This run uses the ASAP7 PDK with modified .lib files. The gates' delay, capacitance and power values were changed, so the results differ from those of the original ASAP7. The other PDK files (.lef, .gds, wire RC) are unchanged.

===== config.mk =====
export PLATFORM = asap7
export DESIGN_NAME = encoder_rr_reg
export DESIGN_NICKNAME = d
export VERILOG_FILES = /design/src/rtl/encoder_rr_reg.sv
export SDC_FILE = /design/constraint.sdc
export NUM_CORES = 1
export LEC_CHECK = 0
export ABC_CLOCK_PERIOD_IN_PS = 1240
export BUFFER_PORTS_ARGS = -buffer_cell BUFx2_ASAP7_75t_R
export CORE_MARGIN = 1
export CORE_UTILIZATION = 45
export CORNER = WC
export CTS_CLUSTER_DIAMETER = 10
export DETAILED_ROUTE_END_ITERATION = 6
export PLACE_DENSITY = 0.7
export SLEW_MARGIN = 20
export SYNTH_ARGS = -nofsm -noshare
export SYNTH_HDL_FRONTEND = slang
export SYNTH_SLANG_ARGS = --single-unit
export WC_NLDM_LIB_FILES = /design/modified/asap7sc7p5t_AO_RVT_SS_nldm_211120.lib /design/modified/asap7sc7p5t_INVBUF_RVT_SS_nldm_220122.lib /design/modified/asap7sc7p5t_OA_RVT_SS_nldm_211120.lib /design/modified/asap7sc7p5t_SIMPLE_RVT_SS_nldm_211120.lib /design/modified/asap7sc7p5t_SEQ_RVT_SS_nldm_220123.lib

===== constraint.sdc =====
# times in ps, capacitances in fF
create_clock -name clk -period 1240 [get_ports clk]
set_input_delay 372 -clock clk [delete_from_list [all_inputs] [get_ports clk]]
set_output_delay 372 -clock clk [all_outputs]
set_load 10 [all_outputs]

===== src/rtl/encoder_rr_reg.sv =====
// Registered N-to-log2(N) request encoder with fixed-priority or round-robin selection,
// valid/ready on both sides, and zero / multiple-hot status flags.
module encoder_rr_reg #(
    parameter int N = 8,
    parameter int W = $clog2(N)
) (
    input  logic         clk,
    input  logic         rst_n,
    input  logic [N-1:0] req,
    input  logic         mode,
    input  logic         in_valid,
    output logic         in_ready,
    output logic [W-1:0] out_idx,
    output logic         out_zero,
    output logic         out_multi,
    output logic         out_valid,
    input  logic         out_ready
);

    logic [W-1:0] ptr;
    logic [N-1:0] above;
    logic [N-1:0] req_hi;
    logic [W-1:0] win_idx;
    logic [W-1:0] nxt_ptr;
    logic         req_zero;
    logic         req_multi;
    logic         accept;

    function automatic logic [W-1:0] lowest(input logic [N-1:0] v);
        lowest = '0;
        for (int i = N - 1; i >= 0; i--)
            if (v[i]) lowest = W'(i);
    endfunction

    // Round-robin searches the lines at or above ptr first, then wraps to the full vector.
    always_comb begin
        above = '0;
        for (int i = 0; i < N; i++)
            above[i] = (i >= int'(ptr));
        req_hi    = req & above;
        win_idx   = (mode && |req_hi) ? lowest(req_hi) : lowest(req);
        nxt_ptr   = (win_idx == W'(N - 1)) ? '0 : win_idx + W'(1);
        req_zero  = ~|req;
        req_multi = (req & (req - {{(N-1){1'b0}}, 1'b1})) != '0;
    end

    assign in_ready = !out_valid || out_ready;
    assign accept   = in_valid && in_ready;

    always_ff @(posedge clk or negedge rst_n) begin
        if (!rst_n) begin
            out_valid <= 1'b0;
            out_idx   <= '0;
            out_zero  <= 1'b0;
            out_multi <= 1'b0;
            ptr       <= '0;
        end else if (accept) begin
            out_valid <= 1'b1;
            out_idx   <= win_idx;
            out_zero  <= req_zero;
            out_multi <= req_multi;
            if (mode && !req_zero) ptr <= nxt_ptr;
        end else if (out_ready) begin
            out_valid <= 1'b0;
        end
    end

endmodule


===== asap7_excerpts/config.mk =====
# Some lines of asap7/config.mk
# A value set with ?= is a default, which the design's own settings replace.
export DONT_USE_CELLS          = *x1p*_ASAP7* *xp*_ASAP7*
export DONT_USE_CELLS          += SDF* ICG*
export MIN_ROUTING_LAYER       ?= M2
export MIN_CLK_ROUTING_LAYER   ?= M4
export MAX_ROUTING_LAYER       ?= M7

===== asap7_excerpts/tech.lef =====
# Some lines of asap7/lef/asap7_tech_1x_201209.lef
LAYER M1
  TYPE ROUTING ;
  DIRECTION VERTICAL ;
  PITCH 0.036 ;
  WIDTH 0.018 ;
END M1
LAYER M2
  TYPE ROUTING ;
  DIRECTION HORIZONTAL ;
  WIDTH 0.018 ;
  PITCH 0.045 0.036 ;
END M2
LAYER M3
  TYPE ROUTING ;
  DIRECTION VERTICAL ;
  PITCH 0.036 ;
  WIDTH 0.018 ;
END M3
LAYER M4
  TYPE ROUTING ;
  DIRECTION HORIZONTAL ;
  PITCH 0.048 ;
  WIDTH 0.024 ;
END M4
LAYER M5
  TYPE ROUTING ;
  DIRECTION VERTICAL ;
  PITCH 0.048 ;
  WIDTH 0.024 ;
END M5
LAYER M6
  TYPE ROUTING ;
  DIRECTION HORIZONTAL ;
  PITCH 0.064 ;
  WIDTH 0.032 ;
END M6
LAYER M7
  TYPE ROUTING ;
  DIRECTION VERTICAL ;
  PITCH 0.064 ;
  WIDTH 0.032 ;
  TYPE ROUTING ;
  DIRECTION VERTICAL ;
END M7
# Some lines of asap7/lef/asap7sc7p5t_28_R_1x_220121a.lef
SITE asap7sc7p5t
  CLASS CORE ;
  SIZE 0.054 BY 0.270 ;
END asap7sc7p5t

===== asap7_excerpts/setRC.tcl =====
# Some lines of asap7/setRC.tcl
# Resistance in kohm and capacitance in fF, per um of wire. Final timing uses extracted values instead.
set_layer_rc -layer M2 -resistance 4.62311E-02 -capacitance 1.84542E-01
set_layer_rc -layer M3 -resistance 3.63251E-02 -capacitance 1.53955E-01
set_layer_rc -layer M4 -resistance 2.03083E-02 -capacitance 1.89434E-01
set_layer_rc -layer M5 -resistance 1.93005E-02 -capacitance 1.71593E-01
set_layer_rc -layer M6 -resistance 1.18619E-02 -capacitance 1.76146E-01
set_layer_rc -layer M7 -resistance 1.25311E-02 -capacitance 1.47030E-01
set_wire_rc -signal -resistance 3.23151E-02 -capacitance 1.73323E-01
set_wire_rc -clock -resistance 5.13971E-02 -capacitance 1.44549E-01

===== asap7_excerpts/modified/cells.lib =====
/* modified .lib: these are not the original PDK's values */
/* Excerpt of the modified library that the flow read. It holds, for a selection of cell families,
   the type with the most instances after synthesis. It also covers part of the worst setup path
   after layout. Delay tables are given for some arcs of that path, cut to the rows and columns near
   its slews and loads. Of an arc's conditions, only those that set its delay on the path are kept.
   The other tables are samples, cut to their first index points. Units and nominal conditions, the
   same in each file, are given once. Other cells, attributes and tables are omitted. */
/* /design/modified/asap7sc7p5t_AO_RVT_SS_nldm_211120.lib (modified) */
library (asap7sc7p5t_AO_RVT_SS_nldm_211120) {
  delay_model : table_lookup;
  capacitive_load_unit (1,ff);
  leakage_power_unit : "1pW";
  time_unit : "1ps";
  voltage_unit : "1V";
  nom_voltage : 0.63;
  lu_table_template (delay_template_7x7_x1) {
    variable_1 : input_net_transition;
    variable_2 : total_output_net_capacitance;
  }
  power_lut_template (power_template_7x7_x1) {
    variable_1 : input_transition_time;
    variable_2 : total_output_net_capacitance;
  }
  cell (AO21x1_ASAP7_75t_R) {
    area : 0.08748;
    leakage_power () {
      value : 1898.73;
    }
    pin (Y) {
      direction : output;
      function : "(A1 * A2) + (B)";
      internal_power () {
        related_pin : "B";
        when : "(!A1 * !A2)";
        rise_power (power_template_7x7_x1) {
          index_1 ("5, 10");
          index_2 ("0.72, 1.44");
          values ( \
            "0.0982552, 0.101478", \
            "0.0954091, 0.098757" \
          );
        }
      }
    }
    pin (A1) {
      direction : input;
      capacitance : 0.632842;
      rise_capacitance : 0.632842;
      fall_capacitance : 0.623684;
    }
    pin (A2) {
      direction : input;
      capacitance : 0.64975;
      rise_capacitance : 0.649457;
      fall_capacitance : 0.64975;
    }
    pin (B) {
      direction : input;
      capacitance : 0.650843;
      rise_capacitance : 0.646169;
      fall_capacitance : 0.650843;
    }
  }
  cell (AO221x2_ASAP7_75t_R) {
    area : 0.16038;
    pin (Y) {
      direction : output;
      function : "(A1 * A2) + (B1 * B2) + (C)";
      timing () {
        related_pin : "C";
        timing_sense : positive_unate;
        timing_type : combinational;
        when : "(A1 * !A2 * B1 * !B2)";
        cell_fall (delay_template_7x7_x1) {
          index_1 ("40, 80, 160");
          index_2 ("1.44, 2.88");
          values ( \
            "74.0544, 81.6779", \
            "84.2973, 92.0022", \
            "99.9749, 108.093" \
          );
        }
      }
    }
    pin (A1) {
      direction : input;
      capacitance : 0.53688;
      rise_capacitance : 0.531745;
      fall_capacitance : 0.53688;
    }
    pin (A2) {
      direction : input;
      capacitance : 0.497622;
      rise_capacitance : 0.496771;
      fall_capacitance : 0.497622;
    }
    pin (B1) {
      direction : input;
      capacitance : 0.594785;
      rise_capacitance : 0.594418;
      fall_capacitance : 0.594785;
    }
    pin (B2) {
      direction : input;
      capacitance : 0.554223;
      rise_capacitance : 0.554223;
      fall_capacitance : 0.549562;
    }
    pin (C) {
      direction : input;
      capacitance : 0.550809;
      rise_capacitance : 0.545995;
      fall_capacitance : 0.550809;
    }
  }
}
/* /design/modified/asap7sc7p5t_INVBUF_RVT_SS_nldm_220122.lib (modified) */
library (asap7sc7p5t_INVBUF_RVT_SS_nldm_211120) {
  lu_table_template (delay_template_7x7_x1) {
    variable_1 : input_net_transition;
    variable_2 : total_output_net_capacitance;
  }
  cell (BUFx2_ASAP7_75t_R) {
    area : 0.0729;
    pin (Y) {
      direction : output;
      function : "A";
      timing () {
        related_pin : "A";
        timing_sense : positive_unate;
        timing_type : combinational;
        cell_fall (delay_template_7x7_x1) {
          index_1 ("5, 10");
          index_2 ("2.88, 5.76");
          values ( \
            "32.6607, 40.6393", \
            "34.3141, 42.3041" \
          );
        }
      }
    }
    pin (A) {
      direction : input;
      capacitance : 0.562215;
      rise_capacitance : 0.562215;
      fall_capacitance : 0.562076;
    }
  }
  cell (BUFx3_ASAP7_75t_R) {
    area : 0.08748;
    leakage_power () {
      value : 2602.54;
    }
    pin (Y) {
      direction : output;
      function : "A";
    }
    pin (A) {
      direction : input;
      capacitance : 0.652355;
      rise_capacitance : 0.652298;
      fall_capacitance : 0.652355;
    }
  }
  cell (INVx1_ASAP7_75t_R) {
    area : 0.04374;
    leakage_power () {
      value : 770.802;
    }
    pin (Y) {
      direction : output;
      function : "!A";
      timing () {
        related_pin : "A";
        timing_sense : negative_unate;
        timing_type : combinational;
        cell_rise (delay_template_7x7_x1) {
          index_1 ("5, 10");
          index_2 ("0.72, 1.44");
          values ( \
            "18.2823, 26.9069", \
            "21.5381, 30.2222" \
          );
        }
      }
    }
    pin (A) {
      direction : input;
      capacitance : 0.538252;
      rise_capacitance : 0.538252;
      fall_capacitance : 0.537644;
    }
  }
}
/* /design/modified/asap7sc7p5t_OA_RVT_SS_nldm_211120.lib (modified) */
library (asap7sc7p5t_OA_RVT_SS_nldm_211120) {
  lu_table_template (delay_template_7x7_x1) {
    variable_1 : input_net_transition;
    variable_2 : total_output_net_capacitance;
  }
  cell (OA211x2_ASAP7_75t_R) {
    area : 0.11664;
    leakage_power () {
      value : 2356.96;
    }
    pin (Y) {
      direction : output;
      function : "(A1 * B * C) + (A2 * B * C)";
      timing () {
        related_pin : "C";
        timing_sense : positive_unate;
        timing_type : combinational;
        when : "(A1 * A2 * B)";
        cell_fall (delay_template_7x7_x1) {
          index_1 ("20, 40");
          index_2 ("1.44, 2.88");
          values ( \
            "103.64, 114.462", \
            "116.407, 127.169" \
          );
        }
      }
    }
    pin (A1) {
      direction : input;
      capacitance : 0.61995;
      rise_capacitance : 0.616574;
      fall_capacitance : 0.61995;
    }
    pin (A2) {
      direction : input;
      capacitance : 0.659522;
      rise_capacitance : 0.659522;
      fall_capacitance : 0.658906;
    }
    pin (B) {
      direction : input;
      capacitance : 0.499971;
      rise_capacitance : 0.499971;
      fall_capacitance : 0.493111;
    }
    pin (C) {
      direction : input;
      capacitance : 0.513964;
      rise_capacitance : 0.513964;
      fall_capacitance : 0.504529;
    }
  }
  cell (OA31x2_ASAP7_75t_R) {
    area : 0.2187;
    pin (Y) {
      direction : output;
      function : "(A1 * B1) + (A2 * B1) + (A3 * B1)";
      timing () {
        related_pin : "A3";
        timing_sense : positive_unate;
        timing_type : combinational;
        cell_rise (delay_template_7x7_x1) {
          index_1 ("20, 40");
          index_2 ("1.44, 2.88");
          values ( \
            "69.9947, 80.5383", \
            "81.4351, 91.864" \
          );
        }
      }
    }
    pin (A1) {
      direction : input;
      capacitance : 1.12498;
      rise_capacitance : 1.11134;
      fall_capacitance : 1.12498;
    }
    pin (A2) {
      direction : input;
      capacitance : 1.13081;
      rise_capacitance : 1.12034;
      fall_capacitance : 1.13081;
    }
    pin (A3) {
      direction : input;
      capacitance : 1.3756;
      rise_capacitance : 1.3756;
      fall_capacitance : 1.3713;
    }
    pin (B1) {
      direction : input;
      capacitance : 0.638636;
      rise_capacitance : 0.638636;
      fall_capacitance : 0.630826;
    }
  }
  cell (OAI21x1_ASAP7_75t_R) {
    area : 0.11664;
    pin (Y) {
      direction : output;
      function : "(!A1 * !A2) + (!B)";
      timing () {
        related_pin : "A1";
        timing_sense : negative_unate;
        timing_type : combinational;
        cell_rise (delay_template_7x7_x1) {
          index_1 ("20, 40");
          index_2 ("2.88, 5.76");
          values ( \
            "57.6305, 89.1061", \
            "68.1488, 99.8586" \
          );
        }
      }
    }
    pin (A1) {
      direction : input;
      capacitance : 1.40869;
      rise_capacitance : 1.40869;
      fall_capacitance : 1.39532;
    }
    pin (A2) {
      direction : input;
      capacitance : 1.19788;
      rise_capacitance : 1.19788;
      fall_capacitance : 1.19532;
    }
    pin (B) {
      direction : input;
      capacitance : 1.59956;
      rise_capacitance : 1.5983;
      fall_capacitance : 1.59956;
    }
  }
}
/* /design/modified/asap7sc7p5t_SIMPLE_RVT_SS_nldm_211120.lib (modified) */
library (asap7sc7p5t_SIMPLE_RVT_SS_nldm_211120) {
  lu_table_template (delay_template_7x7_x1) {
    variable_1 : input_net_transition;
    variable_2 : total_output_net_capacitance;
  }
  power_lut_template (power_template_7x7_x1) {
    variable_1 : input_transition_time;
    variable_2 : total_output_net_capacitance;
  }
  cell (AND3x1_ASAP7_75t_R) {
    area : 0.08748;
    leakage_power () {
      value : 1839.52;
    }
    pin (Y) {
      direction : output;
      function : "(A * B * C)";
    }
    pin (A) {
      direction : input;
      capacitance : 0.581588;
      rise_capacitance : 0.579869;
      fall_capacitance : 0.581588;
    }
    pin (B) {
      direction : input;
      capacitance : 0.541801;
      rise_capacitance : 0.541801;
      fall_capacitance : 0.532103;
    }
    pin (C) {
      direction : input;
      capacitance : 0.540964;
      rise_capacitance : 0.540964;
      fall_capacitance : 0.529392;
    }
  }
  cell (AND3x2_ASAP7_75t_R) {
    area : 0.10206;
    pin (Y) {
      direction : output;
      function : "(A * B * C)";
      timing () {
        related_pin : "A";
        timing_sense : positive_unate;
        timing_type : combinational;
        cell_rise (delay_template_7x7_x1) {
          index_1 ("40, 80, 160");
          index_2 ("1.44, 2.88");
          values ( \
            "59.125, 66.9881", \
            "72.0639, 80.097", \
            "90.7374, 98.9635" \
          );
        }
      }
    }
    pin (A) {
      direction : input;
      capacitance : 0.580952;
      rise_capacitance : 0.58077;
      fall_capacitance : 0.580952;
    }
    pin (B) {
      direction : input;
      capacitance : 0.540051;
      rise_capacitance : 0.540051;
      fall_capacitance : 0.529961;
    }
    pin (C) {
      direction : input;
      capacitance : 0.574755;
      rise_capacitance : 0.574755;
      fall_capacitance : 0.563533;
    }
  }
  cell (MAJx2_ASAP7_75t_R) {
    area : 0.13122;
    leakage_power () {
      value : 2690.65;
    }
    pin (Y) {
      direction : output;
      function : "(A * B) + (A * C) + (B * C)";
      timing () {
        related_pin : "A";
        timing_sense : positive_unate;
        timing_type : combinational;
        cell_rise (delay_template_7x7_x1) {
          index_1 ("5, 10, 20");
          index_2 ("1.44, 2.88, 5.76");
          values ( \
            "43.1256, 51.1353, 65.0058", \
            "45.2001, 53.1876, 67.0749", \
            "49.5482, 57.5181, 71.3791" \
          );
        }
      }
    }
    pin (A) {
      direction : input;
      capacitance : 0.566998;
      rise_capacitance : 0.566706;
      fall_capacitance : 0.566998;
    }
    pin (B) {
      direction : input;
      capacitance : 1.06715;
      rise_capacitance : 1.05859;
      fall_capacitance : 1.06715;
    }
    pin (C) {
      direction : input;
      capacitance : 0.900273;
      rise_capacitance : 0.900273;
      fall_capacitance : 0.898532;
    }
  }
  cell (NAND2x1_ASAP7_75t_R) {
    area : 0.08748;
    leakage_power () {
      value : 1009.7;
    }
    pin (Y) {
      direction : output;
      function : "(!A) + (!B)";
      timing () {
        related_pin : "A";
        timing_sense : negative_unate;
        timing_type : combinational;
        cell_rise (delay_template_7x7_x1) {
          index_1 ("5, 10, 20");
          index_2 ("0.72, 1.44");
          values ( \
            "19.4741, 25.6491", \
            "21.6132, 27.8412", \
            "26.2156, 32.4058" \
          );
        }
      }
      internal_power () {
        related_pin : "B";
        rise_power (power_template_7x7_x1) {
          index_1 ("5, 10, 20");
          index_2 ("0.72, 1.44");
          values ( \
            "0.130061, 0.134129", \
            "0.124719, 0.129813", \
            "0.120571, 0.123319" \
          );
        }
      }
    }
    pin (A) {
      direction : input;
      capacitance : 1.03589;
      rise_capacitance : 1.03589;
      fall_capacitance : 0.99951;
    }
    pin (B) {
      direction : input;
      capacitance : 1.03538;
      rise_capacitance : 1.03527;
      fall_capacitance : 1.03538;
    }
  }
  cell (NOR2x1_ASAP7_75t_R) {
    area : 0.08748;
    leakage_power () {
      value : 1149.65;
    }
    pin (Y) {
      direction : output;
      function : "(!A * !B)";
      timing () {
        related_pin : "A";
        timing_sense : negative_unate;
        timing_type : combinational;
        cell_rise (delay_template_7x7_x1) {
          index_1 ("5, 10");
          index_2 ("0.72, 1.44");
          values ( \
            "14.9208, 19.8964", \
            "16.6672, 21.6797" \
          );
        }
      }
    }
    pin (A) {
      direction : input;
      capacitance : 1.19406;
      rise_capacitance : 1.15963;
      fall_capacitance : 1.19406;
    }
    pin (B) {
      direction : input;
      capacitance : 1.21368;
      rise_capacitance : 1.21368;
      fall_capacitance : 1.21149;
    }
  }
  cell (OR3x1_ASAP7_75t_R) {
    area : 0.08748;
    leakage_power () {
      value : 1285.86;
    }
    pin (Y) {
      direction : output;
      function : "(A) + (B) + (C)";
      timing () {
        related_pin : "C";
        timing_sense : positive_unate;
        timing_type : combinational;
        cell_rise (delay_template_7x7_x1) {
          index_1 ("80, 160");
          index_2 ("2.88, 5.76, 11.52");
          values ( \
            "61.5791, 82.5761, 123.978", \
            "74.8315, 95.7182, 137.092" \
          );
        }
      }
    }
    pin (A) {
      direction : input;
      capacitance : 0.7359;
      rise_capacitance : 0.7359;
      fall_capacitance : 0.734908;
    }
    pin (B) {
      direction : input;
      capacitance : 0.68461;
      rise_capacitance : 0.675774;
      fall_capacitance : 0.68461;
    }
    pin (C) {
      direction : input;
      capacitance : 0.685308;
      rise_capacitance : 0.673337;
      fall_capacitance : 0.685308;
    }
  }
  cell (TIEHIx1_ASAP7_75t_R) {
    area : 0.04374;
    leakage_power () {
      value : 0.925386;
    }
    pin (H) {
      direction : output;
      function : "1";
    }
  }
}
/* /design/modified/asap7sc7p5t_SEQ_RVT_SS_nldm_220123.lib (modified) */
library (asap7sc7p5t_SEQ_RVT_SS_nldm_220123) {
  lu_table_template (delay_template_7x7) {
    variable_1 : input_net_transition;
    variable_2 : total_output_net_capacitance;
  }
  power_lut_template (passive_power_template_7x1) {
    variable_1 : input_transition_time;
  }
  cell (DFFASRHQNx1_ASAP7_75t_R) {
    area : 0.37908;
    leakage_power () {
      value : 3483.82;
    }
    pin (QN) {
      direction : output;
      function : "IQN";
      timing () {
        related_pin : "CLK";
        timing_sense : non_unate;
        timing_type : rising_edge;
        cell_rise (delay_template_7x7) {
          index_1 ("5, 10");
          index_2 ("0.72, 1.44");
          values ( \
            "128.953, 142.857", \
            "132.103, 146.032" \
          );
        }
      }
    }
    pin (CLK) {
      direction : input;
      capacitance : 0.433982;
      rise_capacitance : 0.433982;
      fall_capacitance : 0.433396;
      internal_power () {
        when : "(!D * !RESETN * !SETN * !QN)";
        rise_power (passive_power_template_7x1) {
          index_1 ("5, 10");
          values ( \
            "0.216513, 0.21491" \
          );
        }
      }
    }
    pin (D) {
      direction : input;
      capacitance : 0.527811;
      rise_capacitance : 0.527811;
      fall_capacitance : 0.521693;
    }
    pin (RESETN) {
      direction : input;
      capacitance : 0.704025;
      rise_capacitance : 0.704025;
      fall_capacitance : 0.701066;
    }
    pin (SETN) {
      direction : input;
      capacitance : 1.02641;
      rise_capacitance : 1.02641;
      fall_capacitance : 1.0259;
    }
    ff (IQN,IQNN) {
      clear : "!SETN";
      clocked_on : "CLK";
      next_state : "!D";
      preset : "!RESETN";
    }
  }
}

Results with the modified .lib:
# Word level (Yosys, flattened, before mapping)
# Index checks and enable logic that the tools add are counted.
totals:
  regBits: 9
  inputBits: 13
  elab_cells: 48
op_classes:
  addsub: 2
  order_cmp: 7
  eq_ne: 1
  mux: 20
  n_bitwise: 2
  n_reduce_logical: 11
op_table:
  columns: ["cell", "count"]
  rows:
  - ["two-way mux 3 bit", 18]
  - ["bitwise AND 8 bit", 2]
  - ["OR reduction 8 bit", 2]
  - [">= comparator 3 bit, first input constant", 3]
  - ["nonzero test 8 bit", 1]
  - ["subtractor 8 x 1 -> 8 bit, second input constant", 1]
  - [">= comparator 1 x 3 -> 1 bit, first input constant", 2]
  - [">= comparator 2 x 3 -> 1 bit, first input constant", 2]
  - ["adder 3 x 1 -> 3 bit, second input constant", 1]
  - ["equality test 3 bit, second input constant", 1]
  - ["logical AND 1 bit", 3]
  - ["logical NOT 1 bit", 2]
  - ["two-way mux 1 bit", 2]
  - ["AND reduction 2 bit", 1]
  - ["nonzero test 2 bit", 1]
  - ["logical OR 1 bit", 1]

# Longest topological paths before layout
depth:
  ltp_word: 13
  depth_mapped: 7
  ltp_nobuf: 6

# Worst setup path after synthesis
# Ideal clock, no wire load.
synth_timing:
  path_type: "input to register"
  start: "input port req[5]"
  end: "register ptr[1]"
  setup_time_ps: 65.2
  t_arrival_ps: 835.5
  required_time_ps: 1174.8
  setup_slack_ps: 339.3
  cell_stages: 7
  path_cell_list: "BUFx3 OA22x2 AO221x1 OAI21x1 AO32x2 AND3x2 OA31x2"
synth_between:
  elab_chain_len: 10
  elab_cells_between_ends: 22
synth_rtl:
  columns: ["element", "line_no", "source"]
  rows:
  - ["from (decl)", "9", "input logic [N-1:0] req,"]
  - ["bitwise AND 8 bit", "40", "req_hi = req & above;"]
  - ["two-way mux 3 bit (6 in a row)", "32", "if (v[i]) lowest = W'(i);"]
  - ["two-way mux 3 bit", "41", "win_idx = (mode && |req_hi) ? lowest(req_hi) : lowest(req);"]
  - ["adder 3 x 1 -> 3 bit / equality test 3 bit (equally long branches)", "42", "nxt_ptr = (win_idx == W'(N - 1)) ? '0 : win_idx + W'(1);"]
  - ["two-way mux 3 bit", "42", null]
  - ["to (signal assigned)", "62", "if (mode && !req_zero) ptr <= nxt_ptr;"]
  - ["to (decl)", "20", "logic [W-1:0] ptr;"]
# Several ways; a longest one is shown, not always the timed one.
# A chain may end at the register's enable or synchronous reset.

# Worst setup path after layout
layout_timing:
  start: "input port req[2]"
  end: "register ptr[1]"
layout_between:
  elab_chain_len: 7
  elab_cells_between_ends: 16
layout_rtl:
  columns: ["element", "line_no"]
  rows:
  - ["bitwise AND 8 bit", "40"]
  - ["two-way mux 3 bit (3 in a row)", "32"]
  - ["two-way mux 3 bit", "41"]
  - ["adder 3 x 1 -> 3 bit / equality test 3 bit (equally long branches)", "42"]
  - ["two-way mux 3 bit", "42"]
# Several ways; a longest one is shown, not always the timed one.

# Use of the excerpt's cells after synthesis
synth_cells_by_type:
  columns: ["cell", "count", "total_area_um2"]
  rows:
  - ["INVx1", 14, 0.612]
  - ["AO21x1", 11, 0.962]
  - ["NAND2x1", 10, 0.875]
  - ["DFFASRHQNx1", 9, 3.412]
  - ["OR3x1", 5, 0.437]
  - ["NOR2x1", 4, 0.350]
  - ["OA211x2", 3, 0.350]
  - ["AND3x1", 3, 0.262]
  - ["BUFx3", 3, 0.262]
  - ["BUFx2", 3, 0.219]
  - ["MAJx2", 2, 0.262]
  - ["OAI21x1", 2, 0.233]
  - ["OA31x2", 1, 0.219]
  - ["AO221x2", 1, 0.160]
  - ["AND3x2", 1, 0.102]
  - ["TIEHIx1", 1, 0.044]
  - ["other types (16)", 33, 4.097]
  - ["all cells", 106, 12.860]

# Worst setup path after layout, arc by arc
# With extracted wires. A load is pins plus wire; the timer also models wire resistance, so a delay can differ from the table's value at that load.
layout_launch:
  path_type: "input to register"
  port_arrival_ps: 372.0
layout_arcs:
  columns: ["cell", "pins", "edge_in_out", "wire_delay_in_ps", "input_slew_ps", "fanout", "output_load_fF", "arc_delay_ps"]
  rows:
  - ["BUFx2", "A -> Y", "fall -> fall", 0.0, 0.1, 7, 5.73, 38.4]
  - ["OA211x2", "C -> Y", "fall -> fall", 0.5, 37.5, 2, 1.51, 115.3]
  - ["AO221x2", "C -> Y", "fall -> fall", 0.1, 48.3, 2, 2.67, 82.6]
  - ["OAI21x1", "A1 -> Y", "fall -> rise", 0.3, 35.4, 4, 4.14, 79.4]
  - ["OR3x1", "C -> Y", "rise -> rise", 0.4, 125.5, 4, 3.97, 76.8]
  - ["AND3x2", "A -> Y", "rise -> rise", 0.3, 72.0, 1, 1.42, 69.4]
  - ["OA31x2", "A3 -> Y", "rise -> rise", 0.1, 28.8, 1, 0.60, 68.9]
layout_path_end:
  t_arrival_ps: 904.6
  required_time_ps: 1243.8
  setup_slack_ps: 339.3

Results with the modified .lib:
==> results.yml <==
setup_path:
  crit_slowest_cell: "OA211x2"
  crit_path_max_fanout: 7
  max_stage_delay_ps: 115
  cp-end-kind: "flop"
  start_kind: "primary input"
  cp.required_ps: 1244
  worstPathBufferInverterCount: 1
  crit_path_cell_trace: "BUFx2, OA211x2, AO221x2, OAI21x1, OR3x1, AND3x2, OA31x2"
  criticalPathCategory: "primary input to flop"
  crit_arrival_ps: 905
  path_delay_family: "compound AO/OA/AOI/OAI gates"
sta:
  fin_crit_ps: 901
  fin_crit_sh_pct: 72.6
  fin_setup_tns_ps: 0
  fin_skew_ps: 3.39
  tightestPinTransition_ps: 226
  clock.fmax_ghz: 1.11
  slew_violations: 0
  relSlewSlack_pct: 29.5
  hold_viol_final: 0
  rsz0062_at_grt: "no"
  setup-violations-final: 0
die:
  fp.dieW_um: 7.35
  die_y_um: 7.35
  ios: 20
  die-area_um2: 53.9
  core_um2: 27.1
  initial_core_util_pct: 47.4
  rows: 19
finish:
  layoutNonFillerInstCount: 168
  final_nets: 144
  area_growth_pct: 18.7
  n_fill_cell: 166
  final_layout_size_suffix_gt1_share_pct: 35.4
  fin_util_pct: 56.2
  diodes: 0
cts:
  cts_hold_buf: 0
  cts_resized: 0
  clock-sinks: 9
  cts_tree: "done"
  cts_htree_levels: 1
  cts-root-buf: "BUFx2"
  cts_inserted_buffers: 3
  cts_max_path_buffers: 2
  clk_latency_ps: 57
  cts_setup_buffers: 0
  clk_pin_slew_worst_paths_ps: 26
route:
  drt_iter0_drc: 14
  vias: 1015
  first_pass_iters: 3
  wl_per_cell_um: 1.40
  final_antenna_net_count: 0
  drc: 0
  via_per_inst: 6.04
  wl_um: 235
placement:
  globalplace.congestion: 0.469
  placed_cells: 164
  place_hpwl_um: 198
  portBuffers: 19
pwr:
  total_power_mw: 0.0362
  leakagePower_nw: 139
  irDropWorstVdd_mv: 1.27
  power_density_nw_per_um2: 2370
global_routing:
  grt_max_degree: 14
  grt_pass1_vias: 991
  gr-usage-all-layers_pct: 5.90
  overflow: 0
  grt_pass1_wl_um: 401
yosys:
  ys_ff_latch: 9
  synth_area_um2: 12.9
  syn_area_per_cell_um2: 0.121
  synthTopCellsByCount: "14 x INVx1, 11 x AO21x1, 10 x NAND2x1"
  ys_types: 32
  synthDominantCellAreaShare_pct: 26.5
  synth_area_leaders: "DFFASRHQNx1 27%, AO21x1 7.5%, NAND2x1 6.8%"
  yosysTopAreaCell: "DFFASRHQNx1"
  ys_seq_area_share_pct: 26.5
  synth.most_common_cell: "INVx1"
  ys_warn_count: 1
  synthArstFlopShare_pct: 100
  synthCells: 106
  dominantRegCellSynth: "DFFASRHQNx1"
job:
  max_cap_viol_count: 0
outcome:
  status: "finished, final reports clean"
hold_path:
  worst_hold_path_type: "flop to flop"
==> per-layer routing <==
| layer | routed length, um | track usage [%] | vias up |
|---|---|---|---|
| M7 | 0 | 0 | - |
| M6 | 0 | 0 | 0 |
| M5 | 9 | 2.96 | 0 |
| M4 | 21 | 1.69 | 7 |
| M3 | 119 | 13.0 | 35 |
| M2 | 84 | 11.0 | 561 |
| M1 | - | - | 412 |
==> cell type report <==
| class | instances | area, um^2 | share of cell area [%] |
|---|---|---|---|
| tie | 9 | 0.394 | 2.58 |
| tap | 38 | 1.11 | 7.26 |
| inverter | 14 | 0.612 | 4.01 |
| timing repair buffer | 20 | 1.46 | 9.55 |
| clock buffer | 3 | 0.219 | 1.43 |
| sequential | 9 | 3.41 | 22.3 |
| multi-input combinational | 74 | 8.02 | 52.5 |
| clock inverter | 1 | 0.0437 | 0.287 |
==> metrics by stage <==
step / cell area [um^2] / hold WS (ps) / setup WS (ps)
floorplan: 13.2 / 139 / 339
finish: 15.3 / 147 / 339
detailed placement: 15.0 / 151 / 272
global placement: 15.0 / 144 / 279
global route: 15.3 / 155 / 332
CTS: 15.3 / 150 / 345
==> worst paths after layout <==
kind | from | to | slack, ps | cells after the start
max | req[2] | ptr[1]$_DFFE_PN0P_ | 339 | 7
min | out_idx[0]$_DFFE_PN0P_ | out_idx[0]$_DFFE_PN0P_ | 147 | 1
max reg2reg | ptr[1]$_DFFE_PN0P_ | ptr[1]$_DFFE_PN0P_ | 408 | 6
min reg2reg | out_idx[0]$_DFFE_PN0P_ | out_idx[0]$_DFFE_PN0P_ | 147 | 1
max in group asynchronous | rst_n | ptr[0]$_DFFE_PN0P_ | 930 | 1
min in group asynchronous | rst_n | out_valid$_DFFE_PN0P_ | 281 | 1
==> state kept, by name (all words and copies together) (netlist names) <==
signal     cells
out_valid      1
out_zero       1
ptr            3
out_multi      1
out_idx        3
==> power breakdown <==
group | total (mW) | internal [mW] | switching [mW]
Clock | 0.00393 | 0.00168 | 0.00225
Sequential | 0.0100 | 0.00811 | 0.00192
Combinational | 0.0222 | 0.00944 | 0.0127
Total | 0.0362 | 0.0192 | 0.0168
==> logic make-up (layout without fill, tap and decap cells) <==
family / count (synthesis) / in the layout / synth area share [%]
compound gates: 37 / 37 / 34.7
other cells: 1 / 9 / 0.340
buf+inv: 22 / 38 / 10.8
simple gates: 35 / 35 / 25.6
flops: 9 / 9 / 26.5
fa+ha+maj: 2 / 2 / 2.04
==> cell usage in the layout (no fill, tap or decap) <==
cell type / count
AOI22x1: 1
AO222x2: 1
AOI21x1: 6
AO33x2: 1
NAND3x1: 2
MAJx2: 2
NAND2x1: 10
OA22x2: 1
AO221x1: 2
OR2x2: 4
INVx1: 15
AO21x1: 11
OR3x1: 5
AND3x2: 1
OA21x2: 3
TIEHIx1: 9
AO32x2: 1
AO211x2: 1
OA31x2: 1
NOR2x1: 4
BUFx2: 23
AO221x2: 1
AND3x1: 3
AO22x1: 2
OR4x1: 3
AND2x2: 2
DFFASRHQNx1: 9
OA211x2: 3
OAI21x1: 2
OR2x4: 1
No activity file was read; power rests on OpenSTA's default activity.
